The PDK used here is ASAP7 with modified .lib files: the timing, capacitance and power values were changed, while the .lef, .gds and wire RC files are unchanged. All results below are for the modified .lib, and differ from what the original PDK gives.

==> src/rtl/wb_bram_arbiter.sv <==
// Round-robin arbiter sharing one BRAM port between a Wishbone slave and an engine port.
// One transaction at a time: IDLE -> ISSUE -> WAIT -> RESP, with a fixed DELAYS-cycle access latency.
module wb_bram_arbiter #(
    parameter int unsigned DELAYS  = 10,
    parameter logic [7:0]  WB_BASE = 8'h38
) (
    input  logic        wb_clk_i,
    input  logic        wb_rst_i,
    input  logic        wbs_stb_i,
    input  logic        wbs_cyc_i,
    input  logic        wbs_we_i,
    input  logic [3:0]  wbs_sel_i,
    input  logic [31:0] wbs_dat_i,
    input  logic [31:0] wbs_adr_i,
    output logic        wbs_ack_o,
    output logic [31:0] wbs_dat_o,
    input  logic        eng_req_i,
    input  logic [3:0]  eng_we_i,
    input  logic [31:0] eng_adr_i,
    input  logic [31:0] eng_dat_i,
    output logic        eng_gnt_o,
    output logic        eng_ack_o,
    output logic [31:0] eng_dat_o,
    output logic        bram_en_o,
    output logic [3:0]  bram_we_o,
    output logic [31:0] bram_a_o,
    output logic [31:0] bram_di_o,
    input  logic [31:0] bram_do_i
);

    typedef enum logic [1:0] {IDLE, ISSUE, WAIT, RESP} state_t;

    localparam logic [4:0] LAST_CNT = 5'(DELAYS - 1);

    state_t      state_reg, state_next;
    logic [4:0]  cnt_reg;
    logic        last_wb_reg;
    logic        owner_eng_reg;
    logic        abandon_reg;
    logic [31:0] adr_reg;
    logic [31:0] dat_reg;
    logic [3:0]  we_reg;
    logic [31:0] wbs_dat_reg;
    logic [31:0] eng_dat_reg;

    logic        wb_live;
    logic        wb_req;
    logic        any_req;
    logic        grant_wb;
    logic [3:0]  wb_we;
    logic        unused_adr;

    assign wb_live    = wbs_stb_i & wbs_cyc_i;
    assign wb_req     = wb_live & (wbs_adr_i[31:24] == WB_BASE);
    assign any_req    = wb_req | eng_req_i;
    // Wishbone wins unless both ask and Wishbone had the previous grant.
    assign grant_wb   = wb_req & (~eng_req_i | ~last_wb_reg);
    assign unused_adr = &{1'b0, eng_adr_i[31:24]};

    generate
        for (genvar gi = 0; gi < 4; gi++) begin : g_wb_we
            assign wb_we[gi] = wbs_we_i & wbs_sel_i[gi];
        end
    endgenerate

    always_comb begin
        state_next = state_reg;
        case (state_reg)
            IDLE:    if (any_req) state_next = ISSUE;
            ISSUE:   state_next = WAIT;
            WAIT:    if (cnt_reg == LAST_CNT) state_next = RESP;
            RESP:    state_next = IDLE;
            default: state_next = IDLE;
        endcase
    end

    always_ff @(posedge wb_clk_i or posedge wb_rst_i) begin
        if (wb_rst_i) begin
            state_reg     <= IDLE;
            cnt_reg       <= 5'd0;
            last_wb_reg   <= 1'b0;
            owner_eng_reg <= 1'b0;
            abandon_reg   <= 1'b0;
            adr_reg       <= 32'd0;
            dat_reg       <= 32'd0;
            we_reg        <= 4'd0;
            wbs_dat_reg   <= 32'd0;
            eng_dat_reg   <= 32'd0;
        end else begin
            state_reg <= state_next;
            case (state_reg)
                IDLE: begin
                    if (any_req) begin
                        cnt_reg       <= 5'd1;
                        owner_eng_reg <= ~grant_wb;
                        last_wb_reg   <= grant_wb;
                        abandon_reg   <= 1'b0;
                        if (grant_wb) begin
                            adr_reg <= {8'd0, wbs_adr_i[23:0]};
                            dat_reg <= wbs_dat_i;
                            we_reg  <= wb_we;
                        end else begin
                            adr_reg <= {8'd0, eng_adr_i[23:0]};
                            dat_reg <= eng_dat_i;
                            we_reg  <= eng_we_i;
                        end
                    end
                end
                WAIT: begin
                    cnt_reg <= cnt_reg + 5'd1;
                    // Capture read data on the edge into RESP so it is valid during the ack cycle.
                    if (cnt_reg == LAST_CNT) begin
                        if (owner_eng_reg) eng_dat_reg <= bram_do_i;
                        else               wbs_dat_reg <= bram_do_i;
                    end
                end
                default: ;
            endcase
            // A Wishbone master that walks away still lets the access finish, just unacked.
            if ((state_reg != IDLE) && !owner_eng_reg && !wb_live) abandon_reg <= 1'b1;
        end
    end

    assign bram_en_o = (state_reg != IDLE);
    assign bram_we_o = (state_reg == ISSUE) ? we_reg : 4'd0;
    assign bram_a_o  = adr_reg;
    assign bram_di_o = dat_reg;
    assign eng_gnt_o = (state_reg == ISSUE) & owner_eng_reg;
    assign eng_ack_o = (state_reg == RESP) & owner_eng_reg;
    assign wbs_ack_o = (state_reg == RESP) & ~owner_eng_reg & ~abandon_reg & wb_live;
    assign wbs_dat_o = wbs_dat_reg;
    assign eng_dat_o = eng_dat_reg;

endmodule
==> config.mk <==
export PLATFORM = asap7
export DESIGN_NAME = wb_bram_arbiter
export DESIGN_NICKNAME = d
export VERILOG_FILES = /design/src/rtl/wb_bram_arbiter.sv
export SDC_FILE = /design/constraint.sdc
export NUM_CORES = 1
export LEC_CHECK = 0
export ABC_AREA = 1
export BUFFER_PORTS_ARGS = -buffer_cell BUFx4_ASAP7_75t_R
export CAP_MARGIN = 25
export CORE_MARGIN = 1
export CORE_UTILIZATION = 55
export CORNER = TC
export CTS_BUF_LIST = BUFx8_ASAP7_75t_R BUFx16f_ASAP7_75t_R
export DETAILED_ROUTE_END_ITERATION = 6
export GPL_ROUTABILITY_DRIVEN = 0
export PLACE_DENSITY_LB_ADDON = 0.3
export SYNTH_ARGS = -nofsm -noshare
export SYNTH_HDL_FRONTEND = slang
export SYNTH_SLANG_ARGS = --single-unit
export TC_NLDM_LIB_FILES = /design/modified/asap7sc7p5t_AO_RVT_TT_nldm_211120.lib /design/modified/asap7sc7p5t_INVBUF_RVT_TT_nldm_220122.lib /design/modified/asap7sc7p5t_OA_RVT_TT_nldm_211120.lib /design/modified/asap7sc7p5t_SIMPLE_RVT_TT_nldm_211120.lib /design/modified/asap7sc7p5t_SEQ_RVT_TT_nldm_220123.lib
==> constraint.sdc <==
# times in ps, capacitances in fF
create_clock -name wb_clk_i -period 480 [get_ports wb_clk_i]
set_input_delay 48 -clock wb_clk_i [delete_from_list [all_inputs] [get_ports wb_clk_i]]
set_output_delay 48 -clock wb_clk_i [all_outputs]
set_load 10 [all_outputs]
==> asap7_excerpts/config.mk <==
# Some lines of asap7/config.mk
# A value set with ?= is a default, which the design's own settings replace.
export DONT_USE_CELLS          = *x1p*_ASAP7* *xp*_ASAP7*
export DONT_USE_CELLS          += SDF* ICG*
export PLACE_DENSITY ?= 0.60
export MIN_ROUTING_LAYER       ?= M2
export MIN_CLK_ROUTING_LAYER   ?= M4
export MAX_ROUTING_LAYER       ?= M7
==> asap7_excerpts/tech.lef <==
# Some lines of asap7/lef/asap7_tech_1x_201209.lef
LAYER M1
  TYPE ROUTING ;
  DIRECTION VERTICAL ;
  PITCH 0.036 ;
  WIDTH 0.018 ;
END M1
LAYER M2
  TYPE ROUTING ;
  DIRECTION HORIZONTAL ;
  WIDTH 0.018 ;
  PITCH 0.045 0.036 ;
END M2
LAYER M3
  TYPE ROUTING ;
  DIRECTION VERTICAL ;
  PITCH 0.036 ;
  WIDTH 0.018 ;
END M3
LAYER M4
  TYPE ROUTING ;
  DIRECTION HORIZONTAL ;
  PITCH 0.048 ;
  WIDTH 0.024 ;
END M4
LAYER M5
  TYPE ROUTING ;
  DIRECTION VERTICAL ;
  PITCH 0.048 ;
  WIDTH 0.024 ;
END M5
LAYER M6
  TYPE ROUTING ;
  DIRECTION HORIZONTAL ;
  PITCH 0.064 ;
  WIDTH 0.032 ;
END M6
LAYER M7
  TYPE ROUTING ;
  DIRECTION VERTICAL ;
  PITCH 0.064 ;
  WIDTH 0.032 ;
  TYPE ROUTING ;
  DIRECTION VERTICAL ;
END M7
# Some lines of asap7/lef/asap7sc7p5t_28_R_1x_220121a.lef
SITE asap7sc7p5t
  CLASS CORE ;
  SIZE 0.054 BY 0.270 ;
END asap7sc7p5t
==> asap7_excerpts/setRC.tcl <==
# Some lines of asap7/setRC.tcl
# kohm/um and fF/um, for estimates until the routed wires are extracted.
set_layer_rc -layer M2 -resistance 4.62311E-02 -capacitance 1.84542E-01
set_layer_rc -layer M3 -resistance 3.63251E-02 -capacitance 1.53955E-01
set_layer_rc -layer M4 -resistance 2.03083E-02 -capacitance 1.89434E-01
set_layer_rc -layer M5 -resistance 1.93005E-02 -capacitance 1.71593E-01
set_layer_rc -layer M6 -resistance 1.18619E-02 -capacitance 1.76146E-01
set_layer_rc -layer M7 -resistance 1.25311E-02 -capacitance 1.47030E-01
set_wire_rc -signal -resistance 3.23151E-02 -capacitance 1.73323E-01
set_wire_rc -clock -resistance 5.13971E-02 -capacitance 1.44549E-01
==> asap7_excerpts/modified/cells.lib <==
/* modified .lib: these are not the original PDK's values */
/* An excerpt, not the whole library; the values are the modified ones that the flow read. Cells:
   for some kinds of gate, the type with the most total area after synthesis of run 1. It also
   covers part of the worst setup path after layout of run 1. Some of that path's arcs have their
   delay table, with only the index points near the path's slews and loads. Further tables are
   examples, with their first few index points only. Units and nominal conditions, the same in each
   file, are given once. Other cells, attributes and tables are omitted. */
/* /design/modified/asap7sc7p5t_AO_RVT_TT_nldm_211120.lib (modified) */
library (asap7sc7p5t_AO_RVT_TT_nldm_211120) {
  delay_model : table_lookup;
  capacitive_load_unit (1,ff);
  leakage_power_unit : "1pW";
  time_unit : "1ps";
  voltage_unit : "1V";
  nom_voltage : 0.7;
  lu_table_template (delay_template_7x7_x1) {
    variable_1 : input_net_transition;
    variable_2 : total_output_net_capacitance;
  }
  cell (AOI21x1_ASAP7_75t_R) {
    area : 0.11664;
    leakage_power () {
      value : 177.743;
    }
    pin (Y) {
      direction : output;
      function : "(!A1 * !B) + (!A2 * !B)";
      max_capacitance : 23.04;
      timing () {
        related_pin : "A1";
        timing_sense : negative_unate;
        timing_type : combinational;
        cell_rise (delay_template_7x7_x1) {
          index_1 ("5, 10");
          index_2 ("0.36, 0.72");
          values ( \
            "12.9939, 15.4239", \
            "14.9773, 17.3843" \
          );
        }
      }
    }
    pin (A1) {
      direction : input;
      capacitance : 1.13477;
    }
    pin (A2) {
      direction : input;
      capacitance : 0.982555;
    }
    pin (B) {
      direction : input;
      capacitance : 1.15706;
    }
  }
}
/* /design/modified/asap7sc7p5t_INVBUF_RVT_TT_nldm_220122.lib (modified) */
library (asap7sc7p5t_INVBUF_RVT_TT_nldm_211120) {
  lu_table_template (delay_template_7x7_x1) {
    variable_1 : input_net_transition;
    variable_2 : total_output_net_capacitance;
  }
  power_lut_template (power_template_7x7_x1) {
    variable_1 : input_transition_time;
    variable_2 : total_output_net_capacitance;
  }
  cell (BUFx12f_ASAP7_75t_R) {
    area : 0.26244;
    leakage_power () {
      value : 785.803;
    }
    pin (Y) {
      direction : output;
      function : "A";
      max_capacitance : 368.64;
      timing () {
        related_pin : "A";
        timing_sense : positive_unate;
        timing_type : combinational;
        cell_rise (delay_template_7x7_x1) {
          index_1 ("5, 10, 20");
          index_2 ("5.76, 11.52");
          values ( \
            "16.553, 19.375", \
            "18.4875, 21.3062", \
            "22.0115, 24.8167" \
          );
        }
      }
    }
    pin (A) {
      direction : input;
      capacitance : 2.20231;
    }
  }
  cell (INVx1_ASAP7_75t_R) {
    area : 0.04374;
    leakage_power () {
      value : 89.0163;
    }
    pin (Y) {
      direction : output;
      function : "!A";
      max_capacitance : 46.08;
      internal_power () {
        related_pin : "A";
        rise_power (power_template_7x7_x1) {
          index_1 ("5, 10");
          index_2 ("0.72, 1.44");
          values ( \
            "0.187227, 0.192126", \
            "0.179005, 0.183627" \
          );
        }
      }
    }
    pin (A) {
      direction : input;
      capacitance : 0.619928;
    }
  }
  cell (INVx2_ASAP7_75t_R) {
    area : 0.05832;
    pin (Y) {
      direction : output;
      function : "!A";
      max_capacitance : 92.16;
      timing () {
        related_pin : "A";
        timing_sense : negative_unate;
        timing_type : combinational;
        cell_fall (delay_template_7x7_x1) {
          index_1 ("20, 40");
          index_2 ("11.52, 23.04, 46.08");
          values ( \
            "27.1548, 45.6808, 82.6796", \
            "34.4155, 52.8585, 89.6792" \
          );
        }
      }
    }
    pin (A) {
      direction : input;
      capacitance : 1.19281;
    }
  }
}
/* /design/modified/asap7sc7p5t_OA_RVT_TT_nldm_211120.lib (modified) */
library (asap7sc7p5t_OA_RVT_TT_nldm_211120) {
  lu_table_template (delay_template_7x7_x1) {
    variable_1 : input_net_transition;
    variable_2 : total_output_net_capacitance;
  }
  cell (OAI21x1_ASAP7_75t_R) {
    area : 0.11664;
    leakage_power () {
      value : 117.671;
    }
    pin (Y) {
      direction : output;
      function : "(!A1 * !A2) + (!B)";
      max_capacitance : 46.08;
      timing () {
        related_pin : "A1";
        timing_sense : negative_unate;
        timing_type : combinational;
        cell_rise (delay_template_7x7_x1) {
          index_1 ("5, 10");
          index_2 ("0.72, 1.44, 2.88");
          values ( \
            "19.63, 25.0447, 35.7907", \
            "22.5123, 27.9813, 38.7951" \
          );
        }
      }
    }
    pin (A1) {
      direction : input;
      capacitance : 1.30151;
    }
    pin (A2) {
      direction : input;
      capacitance : 1.11442;
    }
    pin (B) {
      direction : input;
      capacitance : 1.46331;
    }
  }
}
/* /design/modified/asap7sc7p5t_SIMPLE_RVT_TT_nldm_211120.lib (modified) */
library (asap7sc7p5t_SIMPLE_RVT_TT_nldm_211120) {
  lu_table_template (delay_template_7x7_x1) {
    variable_1 : input_net_transition;
    variable_2 : total_output_net_capacitance;
  }
  power_lut_template (power_template_7x7_x1) {
    variable_1 : input_transition_time;
    variable_2 : total_output_net_capacitance;
  }
  cell (AND4x1_ASAP7_75t_R) {
    area : 0.10206;
    leakage_power () {
      value : 145.562;
    }
    pin (Y) {
      direction : output;
      function : "(A * B * C * D)";
      max_capacitance : 46.08;
      timing () {
        related_pin : "A";
        timing_sense : positive_unate;
        timing_type : combinational;
        cell_rise (delay_template_7x7_x1) {
          index_1 ("5, 10");
          index_2 ("0.72, 1.44");
          values ( \
            "31.6994, 36.6646", \
            "33.0581, 38.0657" \
          );
        }
      }
    }
    pin (A) {
      direction : input;
      capacitance : 0.600566;
    }
    pin (B) {
      direction : input;
      capacitance : 0.558046;
    }
    pin (C) {
      direction : input;
      capacitance : 0.554797;
    }
    pin (D) {
      direction : input;
      capacitance : 0.573457;
    }
  }
  cell (NAND2x1_ASAP7_75t_R) {
    area : 0.08748;
    leakage_power () {
      value : 95.7973;
    }
    pin (Y) {
      direction : output;
      function : "(!A) + (!B)";
      max_capacitance : 46.08;
    }
    pin (A) {
      direction : input;
      capacitance : 0.871361;
    }
    pin (B) {
      direction : input;
      capacitance : 0.871491;
    }
  }
  cell (NAND3x1_ASAP7_75t_R) {
    area : 0.16038;
    pin (Y) {
      direction : output;
      function : "(!A) + (!B) + (!C)";
      max_capacitance : 46.08;
      timing () {
        related_pin : "C";
        timing_sense : negative_unate;
        timing_type : combinational;
        cell_rise (delay_template_7x7_x1) {
          index_1 ("160, 320");
          index_2 ("2.88, 5.76");
          values ( \
            "96.628, 121.713", \
            "135.591, 169.702" \
          );
        }
      }
    }
    pin (A) {
      direction : input;
      capacitance : 1.13835;
    }
    pin (B) {
      direction : input;
      capacitance : 1.10909;
    }
    pin (C) {
      direction : input;
      capacitance : 1.06304;
    }
  }
  cell (NOR2x1_ASAP7_75t_R) {
    area : 0.08748;
    pin (Y) {
      direction : output;
      function : "(!A * !B)";
      max_capacitance : 46.08;
      timing () {
        related_pin : "A";
        timing_sense : negative_unate;
        timing_type : combinational;
        cell_rise (delay_template_7x7_x1) {
          index_1 ("20, 40");
          index_2 ("1.44, 2.88");
          values ( \
            "19.535, 26.2217", \
            "24.1165, 32.0006" \
          );
        }
        cell_fall (delay_template_7x7_x1) {
          index_1 ("80, 160, 320");
          index_2 ("2.88, 5.76");
          values ( \
            "44.2241, 59.4746", \
            "59.9793, 80.8544", \
            "81.4849, 109.825" \
          );
        }
      }
    }
    pin (A) {
      direction : input;
      capacitance : 0.921251;
    }
    pin (B) {
      direction : input;
      capacitance : 0.935806;
    }
  }
  cell (NOR2x2_ASAP7_75t_R) {
    area : 0.1458;
    leakage_power () {
      value : 173.974;
    }
    pin (Y) {
      direction : output;
      function : "(!A * !B)";
      max_capacitance : 92.16;
      timing () {
        related_pin : "B";
        timing_sense : negative_unate;
        timing_type : combinational;
        cell_rise (delay_template_7x7_x1) {
          index_1 ("40, 80");
          index_2 ("1.44, 2.88");
          values ( \
            "18.5126, 23.98", \
            "23.5303, 31.0417" \
          );
        }
      }
      internal_power () {
        related_pin : "B";
        rise_power (power_template_7x7_x1) {
          index_1 ("5, 10");
          index_2 ("1.44, 2.88, 5.76");
          values ( \
            "0.487779, 0.494258, 0.502494", \
            "0.47616, 0.487603, 0.498165" \
          );
        }
      }
    }
    pin (A) {
      direction : input;
      capacitance : 1.77633;
    }
    pin (B) {
      direction : input;
      capacitance : 1.88676;
    }
  }
  cell (OR3x1_ASAP7_75t_R) {
    area : 0.08748;
    leakage_power () {
      value : 108.665;
    }
    pin (Y) {
      direction : output;
      function : "(A) + (B) + (C)";
      max_capacitance : 46.08;
      timing () {
        related_pin : "A";
        timing_sense : positive_unate;
        timing_type : combinational;
        cell_rise (delay_template_7x7_x1) {
          index_1 ("5, 10, 20");
          index_2 ("0.72, 1.44, 2.88");
          values ( \
            "20.8884, 25.693, 34.8237", \
            "23.5192, 28.3148, 37.4599", \
            "28.033, 32.8402, 41.9953" \
          );
        }
      }
    }
    pin (A) {
      direction : input;
      capacitance : 0.721641;
    }
    pin (B) {
      direction : input;
      capacitance : 0.674736;
    }
    pin (C) {
      direction : input;
      capacitance : 0.675085;
    }
  }
  cell (TIEHIx1_ASAP7_75t_R) {
    area : 0.04374;
    leakage_power () {
      value : 1.06974;
    }
    pin (H) {
      direction : output;
      function : "1";
    }
  }
  cell (XOR2x2_ASAP7_75t_R) {
    area : 0.16038;
    leakage_power () {
      value : 279.975;
    }
    pin (Y) {
      direction : output;
      function : "(A * !B) + (!A * B)";
      max_capacitance : 92.16;
      timing () {
        related_pin : "A";
        timing_sense : positive_unate;
        timing_type : combinational;
        when : "!B";
        cell_rise (delay_template_7x7_x1) {
          index_1 ("5, 10");
          index_2 ("1.44, 2.88");
          values ( \
            "35.8358, 41.9134", \
            "37.7125, 43.7859" \
          );
        }
      }
    }
    pin (A) {
      direction : input;
      capacitance : 1.11421;
    }
    pin (B) {
      direction : input;
      capacitance : 1.17616;
    }
  }
}
/* /design/modified/asap7sc7p5t_SEQ_RVT_TT_nldm_220123.lib (modified) */
library (asap7sc7p5t_SEQ_RVT_TT_nldm_220123) {
  lu_table_template (delay_template_7x7) {
    variable_1 : input_net_transition;
    variable_2 : total_output_net_capacitance;
  }
  power_lut_template (passive_power_template_7x1) {
    variable_1 : input_transition_time;
  }
  cell (DFFASRHQNx1_ASAP7_75t_R) {
    area : 0.37908;
    leakage_power () {
      value : 337.609;
    }
    pin (QN) {
      direction : output;
      function : "IQN";
      max_capacitance : 46.08;
      timing () {
        related_pin : "CLK";
        timing_sense : non_unate;
        timing_type : rising_edge;
        cell_fall (delay_template_7x7) {
          index_1 ("5, 10, 20");
          index_2 ("1.44, 2.88, 5.76");
          values ( \
            "67.4343, 77.9707, 93.5485", \
            "69.4352, 79.9767, 95.5544", \
            "73.3316, 83.8752, 99.4557" \
          );
        }
      }
    }
    pin (CLK) {
      direction : input;
      capacitance : 0.527705;
      internal_power () {
        when : "(!D * !RESETN * !SETN * !QN)";
        rise_power (passive_power_template_7x1) {
          index_1 ("5, 10, 20");
          values ( \
            "0.38717, 0.382957, 0.375881" \
          );
        }
      }
    }
    pin (D) {
      direction : input;
      capacitance : 0.640314;
    }
    pin (RESETN) {
      direction : input;
      capacitance : 0.843361;
    }
    pin (SETN) {
      direction : input;
      capacitance : 1.23057;
    }
    ff (IQN,IQNN) {
      clear : "!SETN";
      clocked_on : "CLK";
      next_state : "!D";
      preset : "!RESETN";
    }
  }
}
(results with the modified .lib)
# Cells and area after synthesis of run 1, for the excerpt's cell types
# synth_cells_by_type
cell_type	count	area_um2
DFFASRHQNx1	134	50.797
NOR2x2	235	34.263
INVx1	203	8.879
NOR2x1	100	8.748
AND4x1	56	5.715
BUFx12f	18	4.724
NAND2x1	6	0.525
XOR2x2	3	0.481
AOI21x1	3	0.350
NAND3x1	1	0.160
INVx2	2	0.117
OAI21x1	1	0.117
OR3x1	1	0.087
TIEHIx1	1	0.044
other types (11)	196	34.453
total	960	149.460

# Worst setup path after layout of run 1, arc by arc
# Extracted parasitics: loads include the wires, and delays are computed at the effective capacitance, not at the whole load.
# layout_launch
path_kind	register to register
launch_clock_arrival_ps	82.7
# layout_path_arcs
cell_type	arc	edges	wire_delay_in_ps	input_slew_ps	fanout	output_load_fF	cell_delay_ps
DFFASRHQNx1	CLK -> QN	rise -> fall	0.0	13.9	2	2.10	75.7
NOR2x1	A -> Y	fall -> rise	0.2	38.5	2	2.39	28.8
INVx2	A -> Y	rise -> fall	0.3	33.9	57	43.45	74.3
NAND3x1	C -> Y	fall -> rise	2.0	166.6	5	5.22	118.7
NOR2x1	A -> Y	rise -> fall	0.3	128.5	2	3.47	57.5
NOR2x2	B -> Y	fall -> rise	0.5	63.2	1	0.67	17.9
# layout_path_end
arrival_time_ps	458.8
required_ps	537.6
slack_ps	78.9

(results with the modified .lib)
==> key figures, run 1 <==
Layout
  – Filler cells: 1280
  – Nets: approximately 1500
  – Most frequent cells in the layout: 293 x BUFx4, 235 x NOR2x2, 201 x INVx1
  – Synth-to-layout area growth: 28.4%
  – Share of layout cells above drive strength 1: 0.477
  – Most common cell after layout, fill and taps aside: BUFx4
  – Post-Route Utilization: 0.721
  – N_diodes: 0
  – Post-route insts no fill: around 1500

Clock network
  – CTS Buf Count: 17
  – Hold-fix buffers, CTS: 0
  – Root Buffer: BUFx8
  – Setup Buffers After CTS: 0
  – CTS Sinks: ~130
  – Clock latency at the later pin of the worst-skew pair: about 83 ps
  – Worst-path clk slew: roughly 16 ps
  – TritonCTS clock tree: built
  – Htree depth: 4
  – CTS resizes: 0
  – CTS Buffer Depth: 2

Placed design
  – DPL Wire Length: 2240 um
  – Port bufs: 293
  – # placed instances: roughly 1500
  – Setup slack after placement: 48.4 ps

Timing
  – Final slew viol count: 0
  – Hold Vio Cnt, Final: 0
  – Clk_skew: between 5 and 6 ps
  – Worst setup margin: 78.9 ps
  – Hold WS: between 3 and 4 ps
  – Final setup viols: 0
  – Fin crit period: roughly 400 ps
  – Relative slew margins: 0.268
  – Setup TNS: 0 ps
  – Ratio of final minimum period to clock period: 0.836
  – Worst slew pin tran: 234 ps
  – FMAX: 2490 MHz
  – RSZ-0062 raised after global routing: false

Worst setup path
  – Worst EP required: 538 ps
  – Worst-path maximum fanout: 57
  – Critical Path AT: 459 ps
  – Crit Path Category: register to register
  – CP Launch Type: register
  – Crit. End Element: register

Yosys
  – Synth Instances: 960
  – Synth Flop Type: DFFASRHQNx1
  – Area share of the largest cell type after synthesis: 0.340
  – Synth area leader: DFFASRHQNx1
  – #FFs+latches synth: 134
  – Ys async rst share: 1.00
  – Sequential area share after synthesis: 0.340
  – Syn_area_per_cell: ~0.16 um^2
  – Distinct cells, synth: 25
  – Synthesized area: 149 um^2
  – Warnings, synthesis: 1
  – Synth top area cells: DFFASRHQNx1 34%, NOR2x2 23%, NOR3x2 12%

Global route
  – Total track usage: 0.104
  – Congestion Overflow GR: 0
  – Largest net degree at the start of global routing: between 80 and 90
  – Vias in the first global route: 9087
  – First-pass GRT wire length: 4590 um

Floorplanning
  – Height of the chip: 18.5 um
  – Core Box Area: 266 um^2
  – Die ar.: ~340 um^2
  – FP Rows: 60
  – Io pins: between 300 and 400
  – Starting Density: 0.562
  – Die Width: 18.5 um

Run status
  – Status: finished clean

Power
  – PD cells: ~17000 nW/um^2
  – Maximum VDD drop: around 11 mV
  – Cell leakage power: 151 nW

Detailed routing
  – Antenna viol nets, final: 0
  – DRT Pass-1 Iters: 3
  – 1st-iter DRT viols: around 130
  – DRC errors left: 0
  – Final wirelength: approximately 2900 um
  – Via Count: roughly 9200
  – WL/cell: 1.90 um
  – Drt via density: about 6

Min path
  – Hold Path Class: input port to register

Run
  – Max-cap violations: 0
[cell families (layout without fill, tap and decap cells)]
| kind of cell | Yosys count | count (layout) | synth area share |
|---|---|---|---|
| XOR/XNOR | 3 | 3 | 0.00322 |
| AO/OA/AOI/OAI | 4 | 4 | 0.00312 |
| other | 2 | 142 | 0.000585 |
| flip-flops | 134 | 134 | 0.340 |
| buffers and inverters | 272 | 557 | 0.119 |
| AND/OR/NAND/NOR | 545 | 545 | 0.534 |
[synth_stat cells (4+ instances only)]
cell / instances
BUFx3: 4
NOR2x1: 100
BUFx12f: 18
AND4x1: 56
AND3x1: 11
BUFx2: 38
INVx1: 203
NAND2x1: 6
NOR3x2: 61
NOR2x2: 235
NOR3x1: 67
BUFx6f: 6
DFFASRHQNx1: 134
[final cells by class]
class,instances,area (um^2),share of cell area
inverter,206,9.19,0.0479
tap,120,3.50,0.0182
tie,142,6.21,0.0324
timing repair buffer,319,32.9,0.171
clock inverter,10,1.63,0.00851
multi-input combinational,552,80.8,0.421
sequential,134,50.8,0.265
clock buffer,22,6.91,0.0360
[report_power, final]
part | switching (mW) | internal, mW | total (mW)
Combinational | 1.12 | 0.699 | 1.82
Clock | 0.181 | 0.443 | 0.624
Sequential | 0.0535 | 0.820 | 0.874
Total | 1.36 | 1.96 | 3.32
[path summary, 6_finish.rpt]
kind	startpoint	end	slack, ps	depth (start not counted)
min in group asynchronous	wb_rst_i	wbs_dat_o[12]$_DFFE_PP0P_	7	2
worst min register to register	abandon_reg$_DFFE_PP0P_	abandon_reg$_DFFE_PP0P_	76	1
max in group asynchronous	wb_rst_i	eng_dat_o[27]$_DFFE_PP0P_	321	3
worst min-delay path	bram_do_i[13]	wbs_dat_o[13]$_DFFE_PP0P_	3	3
worst max register to register	last_wb_reg$_DFFE_PP0P_	owner_eng_reg$_DFFE_PP0P_	79	5
worst max-delay path	last_wb_reg$_DFFE_PP0P_	owner_eng_reg$_DFFE_PP0P_	79	5
[per-layer routing]
metal / vias up / routed length, um / global-route usage
M7: - / 0 / 0
M6: 0 / 0 / 0
M5: 0 / 171 / 0.0395
M4: 167 / 395 / 0.0563
M3: 611 / 1300 / 0.191
M2: 4902 / 990 / 0.232
M1: 3506 / - / -
[critical path: stages (launching register included)]
cell and delay [ps]:
DFFASRHQNx1 76, NOR2x1 29, INVx2 74, NAND3x1 119
NOR2x1 57, NOR2x2 18
[stage by stage]
step                      power [mW]  instance area, um^2
after floorplan                 2.30                  156
after global placement          2.70                  183
after detailed placement        2.72                  183
after CTS                       3.34                  192
after global routing            3.40                  192
final                           3.32                  192
No activity file was read; power rests on OpenSTA's default activity.
==> inputs of run 2 (changes only) <==
==> constraint.sdc (replaced) <==
# times in ps, capacitances in fF
create_clock -name wb_clk_i -period 394 [get_ports wb_clk_i]
set_input_delay 39.4 -clock wb_clk_i [delete_from_list [all_inputs] [get_ports wb_clk_i]]
set_output_delay 39.4 -clock wb_clk_i [all_outputs]
set_load 10 [all_outputs]
(results with the modified .lib)
==> key figures, run 2 (same netlist as run 1, synthesis figures left out) <==
Detailed routing
  – DRT Pass-1 Iters: 3
  – DRC errors left: 0
  – M3 wire len: about 1400 um
  – 1st-iter DRT viols: about 110
  – Drt via density: approximately 6
  – M2 wire length: between 900 and 1000 um
  – WL/cell: approximately 1.9 um
  – Final wirelength: 2930 um
  – Antenna viol nets, final: 0
  – M4 WL post-DR: between 300 and 400 um
  – Via Count: 9283

Global route
  – Congestion Overflow GR: 0
  – First-pass GRT wire length: 4770 um
  – Vias in the first global route: ~9500
  – Total track usage: 0.108
  – Largest net degree at the start of global routing: 65

Layout
  – Filler cells: around 1300
  – N_diodes: 0
  – Post-route insts no fill: about 1600
  – Cell area after layout: between 150 and 200 um^2
  – Post-Route Utilization: 0.736
  – Nets: ~1600
  – Most frequent cells in the layout: 293 x BUFx4, 235 x NOR2x2, 201 x INVx1
  – Most common cell after layout, fill and taps aside: BUFx4
  – Share of layout cells above drive strength 1: 0.494
  – Synth-to-layout area growth: 31.0%

Placed design
  – Port bufs: between 200 and 300
  – DPL Wire Length: roughly 2300 um
  – # placed instances: around 1500
  – Placed Area: approximately 190 um^2
  – Setup slack after placement: between 20 and 25 ps

Timing
  – Ratio of final minimum period to clock period: 0.914
  – Worst setup margin: approximately 34 ps
  – RSZ-0062 raised after global routing: false
  – Final slew viol count: 0
  – Clk_skew: around 5.6 ps
  – Fin crit period: roughly 360 ps
  – Hold Vio Cnt, Final: 0
  – Relative slew margins: 0.361
  – Hold WS: roughly 3.7 ps
  – Final setup viols: 0
  – Setup TNS: 0 ps
  – FMAX: about 2800 MHz
  – Worst slew pin tran: between 200 and 250 ps

Worst setup path
  – Worst path bufs/invs: 1
  – Slowest stage cell, crit path: DFFASRHQNx1
  – R2r worst-path depth: 7
  – Worst EP required: 453 ps
  – Critical Path AT: around 420 ps
  – Largest stage delay on the critical path: 88 ps
  – Reg-to-reg endpoint: eng_dat_o[2]$_DFFE_PP0P_
  – Worst-path maximum fanout: 13
  – Reg2Reg Setup Slack: 34 ps
  – Crit Path Category: register to register
  – Crit path top cell by count: NOR2x2
  – Crit. End Element: register
  – CP top delay family: simple AND/OR/NAND/NOR gates
  – CP Launch Type: register
  – Reg-to-Reg Start: cnt_reg[1]$_DFFE_PP0P_
  – Crit path cell chain: AND3x1, AND3x1, NAND2x2, NOR2x2, BUFx3, NOR2x2, NOR2x2

Floorplanning
  – Die ar.: approximately 340 um^2
  – FP Rows: 60
  – Starting Density: 0.562
  – Die Width: about 18 um
  – Core Box Area: approximately 270 um^2
  – Height of the chip: 18.5 um
  – Io pins: 310

Clock network
  – CTS Sinks: roughly 130
  – Worst-path clk slew: 15 ps
  – Setup Buffers After CTS: 0
  – Hold-fix buffers, CTS: 32
  – CTS resizes: 0
  – CTS Buf Count: 17
  – CTS Buffer Depth: 2
  – Root Buffer: BUFx8
  – TritonCTS clock tree: built
  – Htree depth: 4
  – Clock latency at the later pin of the worst-skew pair: slightly above 80 ps

Power
  – Total power: about 4 mW
  – Maximum VDD drop: between 10 and 15 mV
  – PD cells: ~21000 nW/um^2
  – Cell leakage power: 156 nW

Min path
  – Hold Path Class: input port to register
  – Worst hold start: bram_do_i[0]
  – Hold Path End: eng_dat_o[0]$_DFFE_PP0P_
  – Min-Delay Path Depth: 3

Run status
  – Status: finished clean

Run
  – Max-cap violations: 0
[run 2: cell types whose count changed in the layout (fill, tap and decap cells not counted), sizes merged]
cell	previous run	this run
BUF	341	387
INV	213	214
[run 2: final cells by class]
cell class	count	area, um^2	area share
clock inverter	11	1.72	0.00879
multi-input combinational	552	80.8	0.413
inverter	206	9.19	0.0469
tie	142	6.21	0.0317
sequential	134	50.8	0.259
timing repair buffer	366	37.0	0.189
clock buffer	21	6.59	0.0337
tap	120	3.50	0.0179
[run 2: report_power, final]
part           internal [mW]  switching (mW)
sequential             0.999          0.0614
clock                  0.518           0.222
combinational          0.879            1.38
total                   2.40            1.66
[run 2: worst max path at each step]
stage | startpoint | to | slack, ps | cells after the start
detailed placement | wbs_adr_i[29] | bram_di_o[0]$_DFFE_PP0P_ | 22 | 10
global route | cnt_reg[1]$_DFFE_PP0P_ | eng_dat_o[2]$_DFFE_PP0P_ | 18 | 7
CTS | cnt_reg[1]$_DFFE_PP0P_ | eng_dat_o[2]$_DFFE_PP0P_ | 33 | 7
finish | cnt_reg[1]$_DFFE_PP0P_ | eng_dat_o[2]$_DFFE_PP0P_ | 34 | 7
global placement | wbs_adr_i[29] | bram_a_o[12]$_DFFE_PP0P_ | 27 | 10
floorplan | state_reg[0]$_DFFE_PP0P_ | bram_a_o[22]$_DFFE_PP0P_ | 39 | 8
[run 2: worst register-to-register path, stage by stage, from the launching register on]
cell and delay, ps:
DFFASRHQNx1 88, AND3x1 43, AND3x1 39, NAND2x2 32
NOR2x2 25, BUFx3 60, NOR2x2 34, NOR2x2 15
[run 2: metal layers]
metal | global-route usage | part of all wire
M4 | 0.0568 | 0.13
M6 | 0 | 0
M5 | 0.0343 | 0.051
M3 | 0.211 | 0.49
M7 | 0 | 0
M2 | 0.233 | 0.33
